## config.mk

```make
export PLATFORM = ihp-sg13g2
export DESIGN_NAME = uart_tx_arbiter
export DESIGN_NICKNAME = d
export VERILOG_FILES = /design/src/rtl/uart_tx_arbiter.sv
export SDC_FILE = /design/constraint.sdc
export NUM_CORES = 1
export LEC_CHECK = 0
export ABC_AREA = 1
export BUFFER_PORTS_ARGS = -buffer_cell sg13g2_buf_2
export CORE_AREA = 24 24 87 90
export CTS_CLUSTER_SIZE = 5
export DETAILED_ROUTE_END_ITERATION = 8
export DIE_AREA = 0 0 111 114
export GPL_ROUTABILITY_DRIVEN = 0
export HOLD_SLACK_MARGIN = 0.08
export PLACE_DENSITY_LB_ADDON = 0.15
export SLEW_MARGIN = 20
export SYNTH_ARGS = -nofsm -noshare
export SYNTH_HDL_FRONTEND = slang
export SYNTH_SLANG_ARGS = --single-unit
```

## constraint.sdc

```tcl
create_clock -name i_clk -period 1.2 [get_ports i_clk]
set_input_delay 0.18 -clock i_clk [delete_from_list [all_inputs] [get_ports i_clk]]
set_output_delay 0.18 -clock i_clk [all_outputs]
set_load 0.02 [all_outputs]
```

## src/rtl/uart_tx_arbiter.sv

```systemverilog
// Round-robin scheduler that shares one UART byte transmitter between
// N_REQ byte producers. One byte is taken at a time over valid/ready.
// The byte is launched with a start strobe. The next grant waits until the
// transmitter's active-low done has asserted and then released.
//
// Ports:
//   i_clk        system clock, rising edge
//   i_rst        synchronous active-low reset
//   i_req_valid  per-requester byte pending
//   i_req_data   requester k byte in [k*NB_DATA +: NB_DATA]
//   o_req_ready  one-hot one-cycle pulse: requester's byte taken
//   i_tx_done_n  transmitter done, active-low, asserted at end of stop bit
//   o_tx_start   one-cycle start strobe to the transmitter
//   o_tx_data    byte to the transmitter, stable from START until IDLE
//   o_grant_id   index of the requester currently or last served
//   o_busy       high whenever not IDLE
module uart_tx_arbiter #(
  parameter int unsigned NB_DATA = 8,
  parameter int unsigned N_REQ   = 2,
  parameter int unsigned NB_ID   = 1
) (
  input  logic                     i_clk,
  input  logic                     i_rst,
  input  logic [N_REQ-1:0]         i_req_valid,
  input  logic [N_REQ*NB_DATA-1:0] i_req_data,
  output logic [N_REQ-1:0]         o_req_ready,
  input  logic                     i_tx_done_n,
  output logic                     o_tx_start,
  output logic [NB_DATA-1:0]       o_tx_data,
  output logic [NB_ID-1:0]         o_grant_id,
  output logic                     o_busy
);

  typedef enum logic [1:0] {
    S_IDLE    = 2'd0,
    S_START   = 2'd1,
    S_BUSY    = 2'd2,
    S_RELEASE = 2'd3
  } state_t;

  state_t               r_state;
  state_t               w_state_nxt;
  logic [NB_ID-1:0]     r_last;
  logic [NB_ID-1:0]     w_last_nxt;
  logic [NB_ID-1:0]     r_grant;
  logic [NB_ID-1:0]     w_grant_nxt;
  logic [NB_DATA-1:0]   r_data;
  logic [NB_DATA-1:0]   w_data_nxt;
  logic [N_REQ-1:0]     r_ready;
  logic [N_REQ-1:0]     w_ready_nxt;
  logic                 r_start;
  logic                 w_start_nxt;
  logic                 r_busy;
  logic                 w_busy_nxt;

  // Round-robin candidates: lowest valid index above the last grant,
  // otherwise the lowest valid index at or below it (wrap-around).
  logic                 w_hi_vld;
  logic [NB_ID-1:0]     w_hi_id;
  logic [NB_DATA-1:0]   w_hi_data;
  logic [NB_ID-1:0]     w_lo_id;
  logic [NB_DATA-1:0]   w_lo_data;
  logic [NB_ID-1:0]     w_pick_id;
  logic [NB_DATA-1:0]   w_pick_data;

  // Descending scan so the lowest qualifying index is the one that sticks.
  always_comb begin
    w_hi_vld  = 1'b0;
    w_hi_id   = '0;
    w_hi_data = '0;
    w_lo_id   = '0;
    w_lo_data = '0;
    for (int k = int'(N_REQ) - 1; k >= 0; k--) begin
      if (i_req_valid[k]) begin
        if (k > int'(r_last)) begin
          w_hi_vld  = 1'b1;
          w_hi_id   = NB_ID'(k);
          w_hi_data = i_req_data[k*NB_DATA +: NB_DATA];
        end else begin
          w_lo_id   = NB_ID'(k);
          w_lo_data = i_req_data[k*NB_DATA +: NB_DATA];
        end
      end
    end
    w_pick_id   = w_hi_vld ? w_hi_id   : w_lo_id;
    w_pick_data = w_hi_vld ? w_hi_data : w_lo_data;
  end

  // Next state and next register values.
  always_comb begin
    w_state_nxt = r_state;
    w_last_nxt  = r_last;
    w_grant_nxt = r_grant;
    w_data_nxt  = r_data;
    w_ready_nxt = '0;
    w_start_nxt = 1'b0;
    case (r_state)
      S_IDLE: begin
        if (|i_req_valid) begin
          w_state_nxt = S_START;
          w_grant_nxt = w_pick_id;
          w_data_nxt  = w_pick_data;
          w_start_nxt = 1'b1;
          w_ready_nxt = N_REQ'(1) << w_pick_id;
        end
      end
      S_START: begin
        w_state_nxt = S_BUSY;
      end
      S_BUSY: begin
        if (!i_tx_done_n) begin
          w_state_nxt = S_RELEASE;
        end
      end
      S_RELEASE: begin
        // Hold off any new start until done is released.
        if (i_tx_done_n) begin
          w_state_nxt = S_IDLE;
          w_last_nxt  = r_grant;
        end
      end
      default: begin
        w_state_nxt = S_IDLE;
      end
    endcase
    w_busy_nxt = (w_state_nxt != S_IDLE);
  end

  // State and output registers.
  always_ff @(posedge i_clk) begin
    if (!i_rst) begin
      r_state <= S_IDLE;
      r_last  <= NB_ID'(N_REQ - 1);
      r_grant <= '0;
      r_data  <= '0;
      r_ready <= '0;
      r_start <= 1'b0;
      r_busy  <= 1'b0;
    end else begin
      r_state <= w_state_nxt;
      r_last  <= w_last_nxt;
      r_grant <= w_grant_nxt;
      r_data  <= w_data_nxt;
      r_ready <= w_ready_nxt;
      r_start <= w_start_nxt;
      r_busy  <= w_busy_nxt;
    end
  end

  assign o_req_ready = r_ready;
  assign o_tx_start  = r_start;
  assign o_tx_data   = r_data;
  assign o_grant_id  = r_grant;
  assign o_busy      = r_busy;

endmodule
```

-- Word level (Yosys, flattened, before mapping)
Index checks and enable logic that the tools add are counted.
- flip-flop bits (word level): 16
- input bits: 21
- $lt $le $gt $ge: 1
- equality and inequality tests: 3
- shift-type cells: 1
- multiplexer cells: 17
- reductions and logical operators: 7
- operators with widths (operator ; count):
    two-way mux 8 bit ; 6
    case mux 2 bit (4 select lines) ; 1
    two-way mux 1 bit ; 7
    two-way mux 2 bit ; 3
    AND reduction 2 bit ; 3
    == test 2 bit (second input constant) ; 2
    AND reduction 3 bit ; 1
    == test 2 x 1 -> 1 bit (second input constant) ; 1
    zero test 2 bit ; 1
    nonzero test 2 bit ; 1
    OR reduction 2 bit ; 1
    << shifter 1 x 1 -> 2 bit (first input constant) ; 1
    greater-than comparator 1 bit (first input constant) ; 1

-- Longest topological paths before layout
Gate-level depths: netlist (run 1).
- depth in word-level cells: 6
- mapped depth: 7
- mapped depth without buffers: 6

-- Worst setup path before layout (run 1)
OpenSTA, ideal clock, no wires.
- path type: register to register
- start point: reg r_state[1]
- end point: reg r_data[0], in the netlist o_tx_data[0]
- library setup time: 0.118 ns
- data arrival time: 0.553 ns
- required time: 1.082 ns
- slack: 0.529 ns
- cell stages (with the launch flop): 7
- buffers on the path: 0
- path through: dfrbpq_1 > inv_1 > nand2_1 > nor2_2 > nand2_1 > nor2b_1 > nor2_1
- word-level cells in the longest chain between the ends: 2
- RTL lines (item ; RTL line ; RTL):
    start, declared ; 41 ; state_t r_state;
    start signal, assigned ; 140 ; r_state <= w_state_nxt;
    zero test 2 bit ; 97 ; case (r_state)
    AND reduction 2 bit (no source line) ; -- ;
    end signal, assigned ; 143 ; r_data <= w_data_nxt;
    end, declared ; 47 ; logic [NB_DATA-1:0] r_data;
Every way passes these cells.
A chain may end at the register's enable or synchronous reset.

-- Worst setup path after layout (run 1)
Ends and elaborated chain as after synthesis.

==> summary.txt, run 1 <==
Period utilization: 71.6%
Port bufs: 33
Antenna violations before repair: 0
Hold path start: i_rst
Post-route cell area: 2120 µm²
Vias in the first global route: 868
Core Region: 3800 µm²
CP startpoint: r_state[1]$_SDFF_PN0_
Post-cts resize count: 0
Die area: 12700 µm²
Gr ovfl total: 0
Worst Max-Slew Pin Slew: 148 ps
First-pass GRT wire length: 5.42 mm
Initial Util: 44.5%
Setup ws final: 341 ps
Synthesized instance count: 131
Lkg Pwr: 109 nW
Pwr dens: 599 nW/µm²
Place WS: 287 ps
Clock sinks: 16
H-tree level count: 2
Metal3 routed WL: 1.57 mm
Reg power frac: 64.4%
Worst setup EP type: register
Final Hold Viols: 0
Fin Hold WS: 193 ps
Worst r2r src: r_state[1]$_SDFF_PN0_
Synth area leaders: dfrbpq_1 (46%), nand2_1 (20%), inv_1 (7.7%)
Worst EP required: 1270 ps
CTS Buffer Depth: 2
Tmin final: 859 ps
Mapped Avg Cell Area: 12.9 µm²
Metal2 wire length: 1.87 mm
R2r setup slk: 340 ps
Yosys cell types: 15
Final Max Tran Viols: 0
CTS tree: built
Routed WL: 3.49 mm
Routed wire per std cell: 18.8 µm
Worst path arrival time: 930 ps
Slew HR: 94.1%
DR DRC count: 0
HP Class: input pin to register
Root buffer cell: buf_2
CP Class: register to register
GRT Util Overall: 4.12%
DPL Wire Length: 2.89 mm
Area share of the largest cell type after synthesis: 46.4%
Setup TNS: 0 ps
Nets: 209
Number of synthesis warnings: 1
Vias: 829
Final clock skew: 4.19 ps
Io pins: 34
Comb pwr share: 19.9%
Largest net degree at the start of global routing: 9
Fmax: 1160 MHz
Detailed Routing Iterations Pass 1: 4
Unrepaired setup endpoints after global routing: no
P&R area growth vs syn: 25.1%
Max-fanout violation count: 0
CTS Hold Buffers Added: 0
Max-cap violations: 0
Die width: 111 µm
Reg-to-reg endpoint: o_tx_data[0]$_SDFFE_PN0P_
Synth Register Bits: 16
Setup bufs post-CTS: 0
Skew-Pair Late Insertion Delay: 190 ps
Seq/Total Area, Yosys: 46.4%
Cell Area, Placed: 2070 µm²
Post-synth top area cell: dfrbpq_1
Core Util, Final: 55.6%
Worst hold stages: 2
Share of layout cells above drive strength 1: 24.2%
Well Taps: 0
DR WL Metal4: 53 µm
Max FO, Critical Path: 6
FP Rows: 16
Fillers: 241
Clock share of power: 15.7%
Drt via density: 4.46
Final ANT Viol Nets: 0
Switching Fraction: 22.5%
Die height: 114 µm
Internal power: 0.981 mW
Synthesized area: 1690 µm²
Status: completed
P_sw: 0.285 mW
Worst-path clk slew: 50 ps
DRT iter0 DRCs: 48
Worst Hold Path EP: r_last$_SDFFE_PN1P_
Maximum VDD drop: 0.00401 V
Total CTS buffers: 5
CP startpoint kind: register
Antenna diodes: 0
Final number of setup-violating endpoints: 0
Path depth of the worst reg2reg path: 6
power by group through the flow:
| stage | logic, mW | registers (mW) | clock network (mW) |
|---|---|---|---|
| floorplan | 0.129 | 0.855 | 0 |
| global placement | 0.253 | 0.824 | 0 |
| global route | 0.289 | 0.818 | 0.241 |
| CTS | 0.258 | 0.815 | 0.209 |
| finish | 0.252 | 0.815 | 0.199 |
| detailed placement | 0.257 | 0.826 | 0 |
sequential cells by signal (all words and copies together) (netlist names):
| name | flops |
|---|---|
| r_last | 1 |
| o_req_ready | 2 |
| o_tx_start | 1 |
| o_tx_data | 8 |
| o_busy | 1 |
| r_state | 2 |
| o_grant_id | 1 |
layout make-up:
cell class / instances / area (µm²) / share of cell area, %
clock buffers: 5 / 45.4 / 2.14
inverters: 24 / 131 / 6.17
multi-input cells: 87 / 702 / 33.2
flip-flops and latches: 16 / 784 / 37.0
tie cells: 16 / 116 / 5.49
repair buffers: 38 / 337 / 16.0
cells by family after synthesis:
family	share of synthesized area, %
other cells	0.429
buf+inv	11.7
flops	46.4
simple gates	41.0
compound gates	0.536
synth_stat cells:
| master | instances |
|---|---|
| nand2_1 | 46 |
| inv_1 | 24 |
| dfrbpq_1 | 16 |
| nand3_1 | 13 |
| nor2_1 | 10 |
| nor2b_1 | 9 |
| nand2_2 | 4 |
| nor2_2 | 2 |
| a21oi_1 | 1 |
| buf_1 | 1 |
| buf_16 | 1 |
| buf_4 | 1 |
| nand2b_1 | 1 |
| nand3b_1 | 1 |
| tiehi | 1 |
stage by stage:
stage,power (mW),std cells
2_1_floorplan,0.985,146
3_5_place_dp,1.08,181
6_report,1.27,186
4_1_cts,1.28,186
5_1_grt,1.35,186
3_3_place_gp,1.08,181
cells in the final DEF, fill, tap and decap left out, drive strengths merged:
cell type / count
nand2: 50
buf: 43
inv: 24
dfrbpq: 16
tiehi: 16
nand3: 13
nor2: 12
nor2b: 9
nand2b: 1
a21oi: 1
nand3b: 1
worst max path at each step:
stage                                 to  slack, ps
6_report       o_tx_data[0]$_SDFFE_PN0P_        340
3_3_place_gp   o_tx_data[3]$_SDFFE_PN0P_        320
2_1_floorplan  o_tx_data[0]$_SDFFE_PN0P_        530
4_1_cts        o_tx_data[1]$_SDFFE_PN0P_        330
3_5_place_dp   o_tx_data[3]$_SDFFE_PN0P_        290
5_1_grt        o_tx_data[2]$_SDFFE_PN0P_        230
layer usage:
metal	up-vias	global-route usage (%)	part of all wire (%)
Metal1	492	-	-
Metal2	328	10.3	53
Metal4	0	0	1.5
Metal5	-	0	0
Metal3	9	6.71	45
worst max-delay path, stage by stage (launching register included):
cell	delay (ps)
dfrbpq_1	200
nor2_1	110
nand2_2	110
buf_1	150
nand2_1	50
nand2_1	50
nor2_1	60
No activity file was read; power rests on OpenSTA's default activity.
==> run 2, diff against run 1 <==
clock period = 0.8 ns   (was 1.2 ns; I/O delays follow)
==> summary.txt, run 2 (synthesized netlist as in run 1, its figures left out) <==
GRT Util Overall: 4.25% (+0.12 points)
Gr ovfl total: 0 (unchanged)
Maximum VDD drop: 0.0280 V (+600%)
Routed WL: 3.55 mm (+1.6%)
Die area: 12700 µm² (unchanged)
CTS tree: built
Clock sinks: 16 (unchanged)
Port bufs: 33 (unchanged)
Path depth of the worst reg2reg path: 7 (+1)
Tmin final: 733 ps (-126 ps)
Antenna diodes: 0 (unchanged)
DP Cell Count: 185 (+2.2%)
Root buffer cell: buf_2
DR DRC count: 0 (unchanged)
Setup bufs post-CTS: 0 (unchanged)
Total CTS buffers: 5 (unchanged)
Commonest non-fill, non-tap cell in the layout: nand2_1
Clock share of power: 15.6% (about the same)
CTS Buffer Depth: 2 (unchanged)
Die height: 114 µm (unchanged)
Pwr dens: 894 nW/µm² (+49%)
Final Max Tran Viols: 0 (unchanged)
Worst path arrival time: 810 ps (-120 ps)
Critical path's slowest cell: dfrbpq_2
Internal power: 1.50 mW (+53%)
Switching Fraction: 22.8% (+0.24 points)
Crit path cell chain: inv_1 -> nand2_1 -> nor2_2 -> buf_8 -> nand2_1 -> nor2b_1 -> nor2_1
Detailed Routing Iterations Pass 1: 4 (unchanged)
HP Class: input pin to register
Unrepaired setup endpoints after global routing: yes
Vias: 843 (+1.7%)
Comb pwr share: 21.0% (+1.1 points)
Max-cap violations: 0 (unchanged)
Slew HR: 93.1% (-1.0 points)
Routed wire per std cell: 18.7 µm (-0.51%)
Final number of setup-violating endpoints: 0 (unchanged)
Final ANT Viol Nets: 0 (unchanged)
Lkg Pwr: 110 nW (+0.18%)
Worst-path clk slew: 50 ps (about the same)
Fin Hold WS: 132 ps (-60.5 ps)
Skew-Pair Late Insertion Delay: 190 ps (about the same)
CP startpoint kind: register
Worst EP required: 880 ps (-390 ps)
Setup ws final: 67.1 ps (-274 ps)
Core Region: 3800 µm² (unchanged)
H-tree level count: 2 (unchanged)
Drt via density: 4.44 (-0.45%)
Worst hold stages: 2 (unchanged)
Antenna violations before repair: 0 (unchanged)
P&R area growth vs syn: 28.4%
Final clock skew: 4.41 ps (+0.217 ps)
Io pins: 34 (unchanged)
Max-fanout violation count: 0 (unchanged)
FP Rows: 16 (unchanged)
Place WS: 28.0 ps (-259 ps)
Largest net degree at the start of global routing: 9 (unchanged)
Nets: 213 (+1.9%)
Max FO, Critical Path: 8 (+2)
Share of layout cells above drive strength 1: 26.8% (+2.6 points)
Cell Area, Placed: 2120 µm² (+2.2%)
Reg power frac: 63.3% (-1.1 points)
CP Class: register to register
P_sw: 0.442 mW (+55%)
Vias in the first global route: 906 (+4.4%)
DPL Wire Length: 2.88 mm (-0.16%)
Non-Filler Instances: 190 (+2.2%)
Period utilization: 91.6% (+20 points)
Post-route cell area: 2170 µm² (+2.7%)
Well Taps: 0 (unchanged)
Die width: 111 µm (unchanged)
DRT iter0 DRCs: 47 (-2.1%)
First-pass GRT wire length: 5.67 mm (+4.6%)
Final Hold Viols: 0 (unchanged)
Commonest non-fill, non-tap cells in the layout: nand2_1 (46), buf_2 (40), inv_1 (24)
Worst Max-Slew Pin Slew: 173 ps (+25.0 ps)
Worst setup EP type: register
Number of flip-flops under the largest register name: 8 (unchanged)
CP peak stage delay: 200 ps (about the same)
Fmax: 1360 MHz (+17%)
Worst path most repeated cell: nand2_1
Initial Util: 44.5% (unchanged)
Status: completed
[run 2: worst max-delay path: cells and delay by family (launching register included)]
| kind | cells | cell delay (ps) |
|---|---|---|
| AND/OR/NAND/NOR | 5 | 300 |
| flip-flops | 1 | 200 |
| buffers and inverters | 2 | 130 |
[run 2: final timing paths]
path	from	end	slack (ps)
max	r_state[1]$_SDFF_PN0_	o_tx_data[7]$_SDFFE_PN0P_	70
min reg2reg	o_grant_id$_SDFFE_PN0P_	o_grant_id$_SDFFE_PN0P_	330
max reg2reg	r_state[1]$_SDFF_PN0_	o_tx_data[7]$_SDFFE_PN0P_	70
min	i_rst	r_last$_SDFFE_PN1P_	130
[run 2: stage by stage]
step	total power, mW	util (%)	TNS, ps
after global placement	1.64	55.6	0
after global routing	2.06	57.1	-5.07
after floorplan	1.48	-	0
final	1.94	57.1	0
after detailed placement	1.65	55.6	0
after CTS	1.95	56.8	0
[run 2: layout make-up]
type / instances / area (µm²)
fillers: 236 / 1630
tie cells: 16 / 116
flip-flops and latches: 16 / 789
repair buffers: 42 / 385
clock buffers: 5 / 45.4
inverters: 24 / 131
multi-input cells: 87 / 706
[run 2: what timing repair did]
item	CTS	global route
hold buffers	0	0
endpoints found under the hold margin	0	0
gates resized for setup	0	5
setup endpoints to repair	0	10
[run 2: routing by layer]
metal	GRT usage [%]	up-vias	wire, µm
Metal1	-	499	-
Metal2	11.0	340	2040
Metal3	6.59	4	1510
Metal4	0	0	7
Metal5	0	-	0
[run 2: power groups by stage]
stage	sequential [mW]	combinational [mW]	clock (mW)
detailed placement	1.24	0.409	0
finish	1.23	0.409	0.304
global route	1.24	0.464	0.358
global placement	1.24	0.405	0
floorplan	1.28	0.194	0
CTS	1.23	0.413	0.311
==> run 3, diff against run 2 <==
REMOVE_ABC_BUFFERS = 1   (was default)
==> summary.txt, run 3 (synthesized netlist as in run 1, its figures left out) <==
Status: completed
DPL Wire Length: 2.94 mm (+2.0%)
Setup TNS: 0 ps (unchanged)
Period utilization: 91.4% (-0.18 points)
Reg-to-reg endpoint: o_tx_data[1]$_SDFFE_PN0P_
Global-route Metal4 utilization: 0% (unchanged)
Worst hold stages: 3 (+1)
Unrepaired setup endpoints after global routing: yes
Worst-path clk slew: 50 ps (about the same)
Hold path start: i_tx_done_n
Routed WL: 3.55 mm (unchanged)
CTS tree: built
Die width: 111 µm (unchanged)
Worst path arrival time: 810 ps (about the same)
GRT Util Overall: 4.12% (-0.12 points)
Core Region: 3800 µm² (unchanged)
GRT Metal2 Usage: 10.4% (-0.58 points)
Final Hold Viols: 0 (unchanged)
Number of flip-flops under the largest register name: 8 (unchanged)
Critical path's slowest cell: dfrbpq_2
Setup ws final: 68.5 ps (+1.44 ps)
Worst Hold Path EP: r_state[0]$_SDFF_PN0_
Slew HR: 95.3% (+2.1 points)
Initial Util: 44.5% (unchanged)
DR DRC count: 0 (unchanged)
Tmin final: 731 ps (-1.44 ps)
Max FO, Critical Path: 7 (-1)
Metal3 usage: 6.59% (unchanged)
CP startpoint kind: register
Routed wire per std cell: 18.7 µm (unchanged)
Fmax: 1370 MHz (+0.20%)
Final ANT Viol Nets: 0 (unchanged)
Worst setup EP type: register
Final number of setup-violating endpoints: 0 (unchanged)
Lkg Pwr: 106 nW (-3.6%)
CP peak stage delay: 210 ps (about the same)
Place WS: 30.3 ps (+2.36 ps)
Max-fanout violation count: 0 (unchanged)
Maximum VDD drop: 0.00809 V (-71%)
Worst r2r src: r_state[1]$_SDFF_PN0_
Vias: 872 (+3.4%)
Pwr dens: 894 nW/µm² (about the same)
Final clock skew: 6.28 ps (+1.87 ps)
H-tree level count: 2 (unchanged)
DRT iter0 DRCs: 63 (+34%)
Commonest non-fill, non-tap cells in the layout: nand2_1 (44), buf_2 (42), inv_1 (23)
Die area: 12700 µm² (unchanged)
R2r setup slk: 70 ps (about the same)
Largest net degree at the start of global routing: 9 (unchanged)
CTS Buffer Depth: 2 (unchanged)
HP Class: input pin to register
P&R area growth vs syn: 29.2%
DP Cell Count: 185 (unchanged)
First-pass GRT wire length: 5.49 mm (-3.2%)
Worst EP required: 880 ps (about the same)
Drt via density: 4.59 (+3.4%)
Worst Max-Slew Pin Slew: 119 ps (-53.7 ps)
Well Taps: 0 (unchanged)
Final Max Tran Viols: 0 (unchanged)
Worst path most repeated cell: nand2_2
GRT busiest layer: Metal2
Vias in the first global route: 941 (+3.9%)
Antenna diodes: 0 (unchanged)
Die height: 114 µm (unchanged)
CP Class: register to register
Nets: 213 (unchanged)
Non-Filler Instances: 190 (unchanged)
FP Rows: 16 (unchanged)
Port bufs: 33 (unchanged)
Family with the most delay on the worst path: simple AND/OR/NAND/NOR gates
Crit path cell chain: inv_2 -> nand2_2 -> nor2_2 -> buf_8 -> nand2_2 -> nor2b_1 -> nor2_1
Max-cap violations: 0 (unchanged)
Root buffer cell: buf_2
Io pins: 34 (unchanged)
Buf/Inv on CP: 2 (unchanged)
Gr ovfl total: 0 (unchanged)
Setup bufs post-CTS: 0 (unchanged)
Total CTS buffers: 5 (unchanged)
Skew-Pair Late Insertion Delay: 190 ps (about the same)
Clock sinks: 16 (unchanged)
Antenna violations before repair: 0 (unchanged)
Share of layout cells above drive strength 1: 29.5% (+2.6 points)
Path depth of the worst reg2reg path: 7 (unchanged)
Detailed Routing Iterations Pass 1: 4 (unchanged)
Commonest non-fill, non-tap cell in the layout: nand2_1
[run 3: changes by cell type in the layout (fill, tap and decap cells not counted)]
cell,previous run,this run
nand2_1,46,44
inv_2,0,1
nand2_2,4,6
buf_1,6,4
inv_1,24,23
buf_2,40,42
[run 3: power by group]
group | switching (mW) | internal, mW | total, mW
clock | 0.183 | 0.124 | 0.307
sequential | 0.0289 | 1.20 | 1.23
combinational | 0.234 | 0.182 | 0.416
total | 0.446 | 1.51 | 1.95
[run 3: routing by layer]
layer	routed length [µm]	up-vias
Metal5	0	-
Metal3	1490	6
Metal2	2030	366
Metal1	-	500
Metal4	31	0
[run 3: worst max path at each step]
| stage | startpoint | depth (start not counted) | slack, ps | end |
|---|---|---|---|---|
| floorplan | r_state[1]$_SDFF_PN0_ | 6 | 130 | o_tx_data[0]$_SDFFE_PN0P_ |
| global placement | r_state[1]$_SDFF_PN0_ | 6 | 50 | o_tx_data[7]$_SDFFE_PN0P_ |
| detailed placement | i_req_valid[1] | 8 | 30 | o_tx_data[0]$_SDFFE_PN0P_ |
| CTS | r_state[1]$_SDFF_PN0_ | 6 | 20 | o_tx_data[0]$_SDFFE_PN0P_ |
| global route | r_state[1]$_SDFF_PN0_ | 6 | -20 | o_tx_data[7]$_SDFFE_PN0P_ |
| finish | r_state[1]$_SDFF_PN0_ | 7 | 70 | o_tx_data[1]$_SDFFE_PN0P_ |
[run 3: area by class of cell]
cell class	count	area (µm²)
tie	16	116
inverter	24	132
fill	248	1620
clock buffer	5	45.4
timing repair buffer	42	388
sequential	16	789
multi-input combinational	87	713
[run 3: timing repair]
item                       CTS  global route
setup endpoints to repair    0             9
hold buffers                 0             0
gates resized for setup      0             9
[run 3: worst reg2reg max path, delay by kind of cell, from the launching register on]
kind,cells,stage delay [ps]
buf+inv,2,130
simple gates,5,290
flops,1,210
[run 3: per-stage QoR]
stage          util, %  power (mW)  cell area [µm²]  hold WS [ps]
6_report          57.4        1.95             2180           149
5_1_grt           57.4        2.07             2180           151
4_1_cts           56.9        1.96             2160           144
3_5_place_dp      55.7        1.65             2120           329
3_3_place_gp      55.7        1.64             2120           328
2_1_floorplan        -        1.46             1730           207
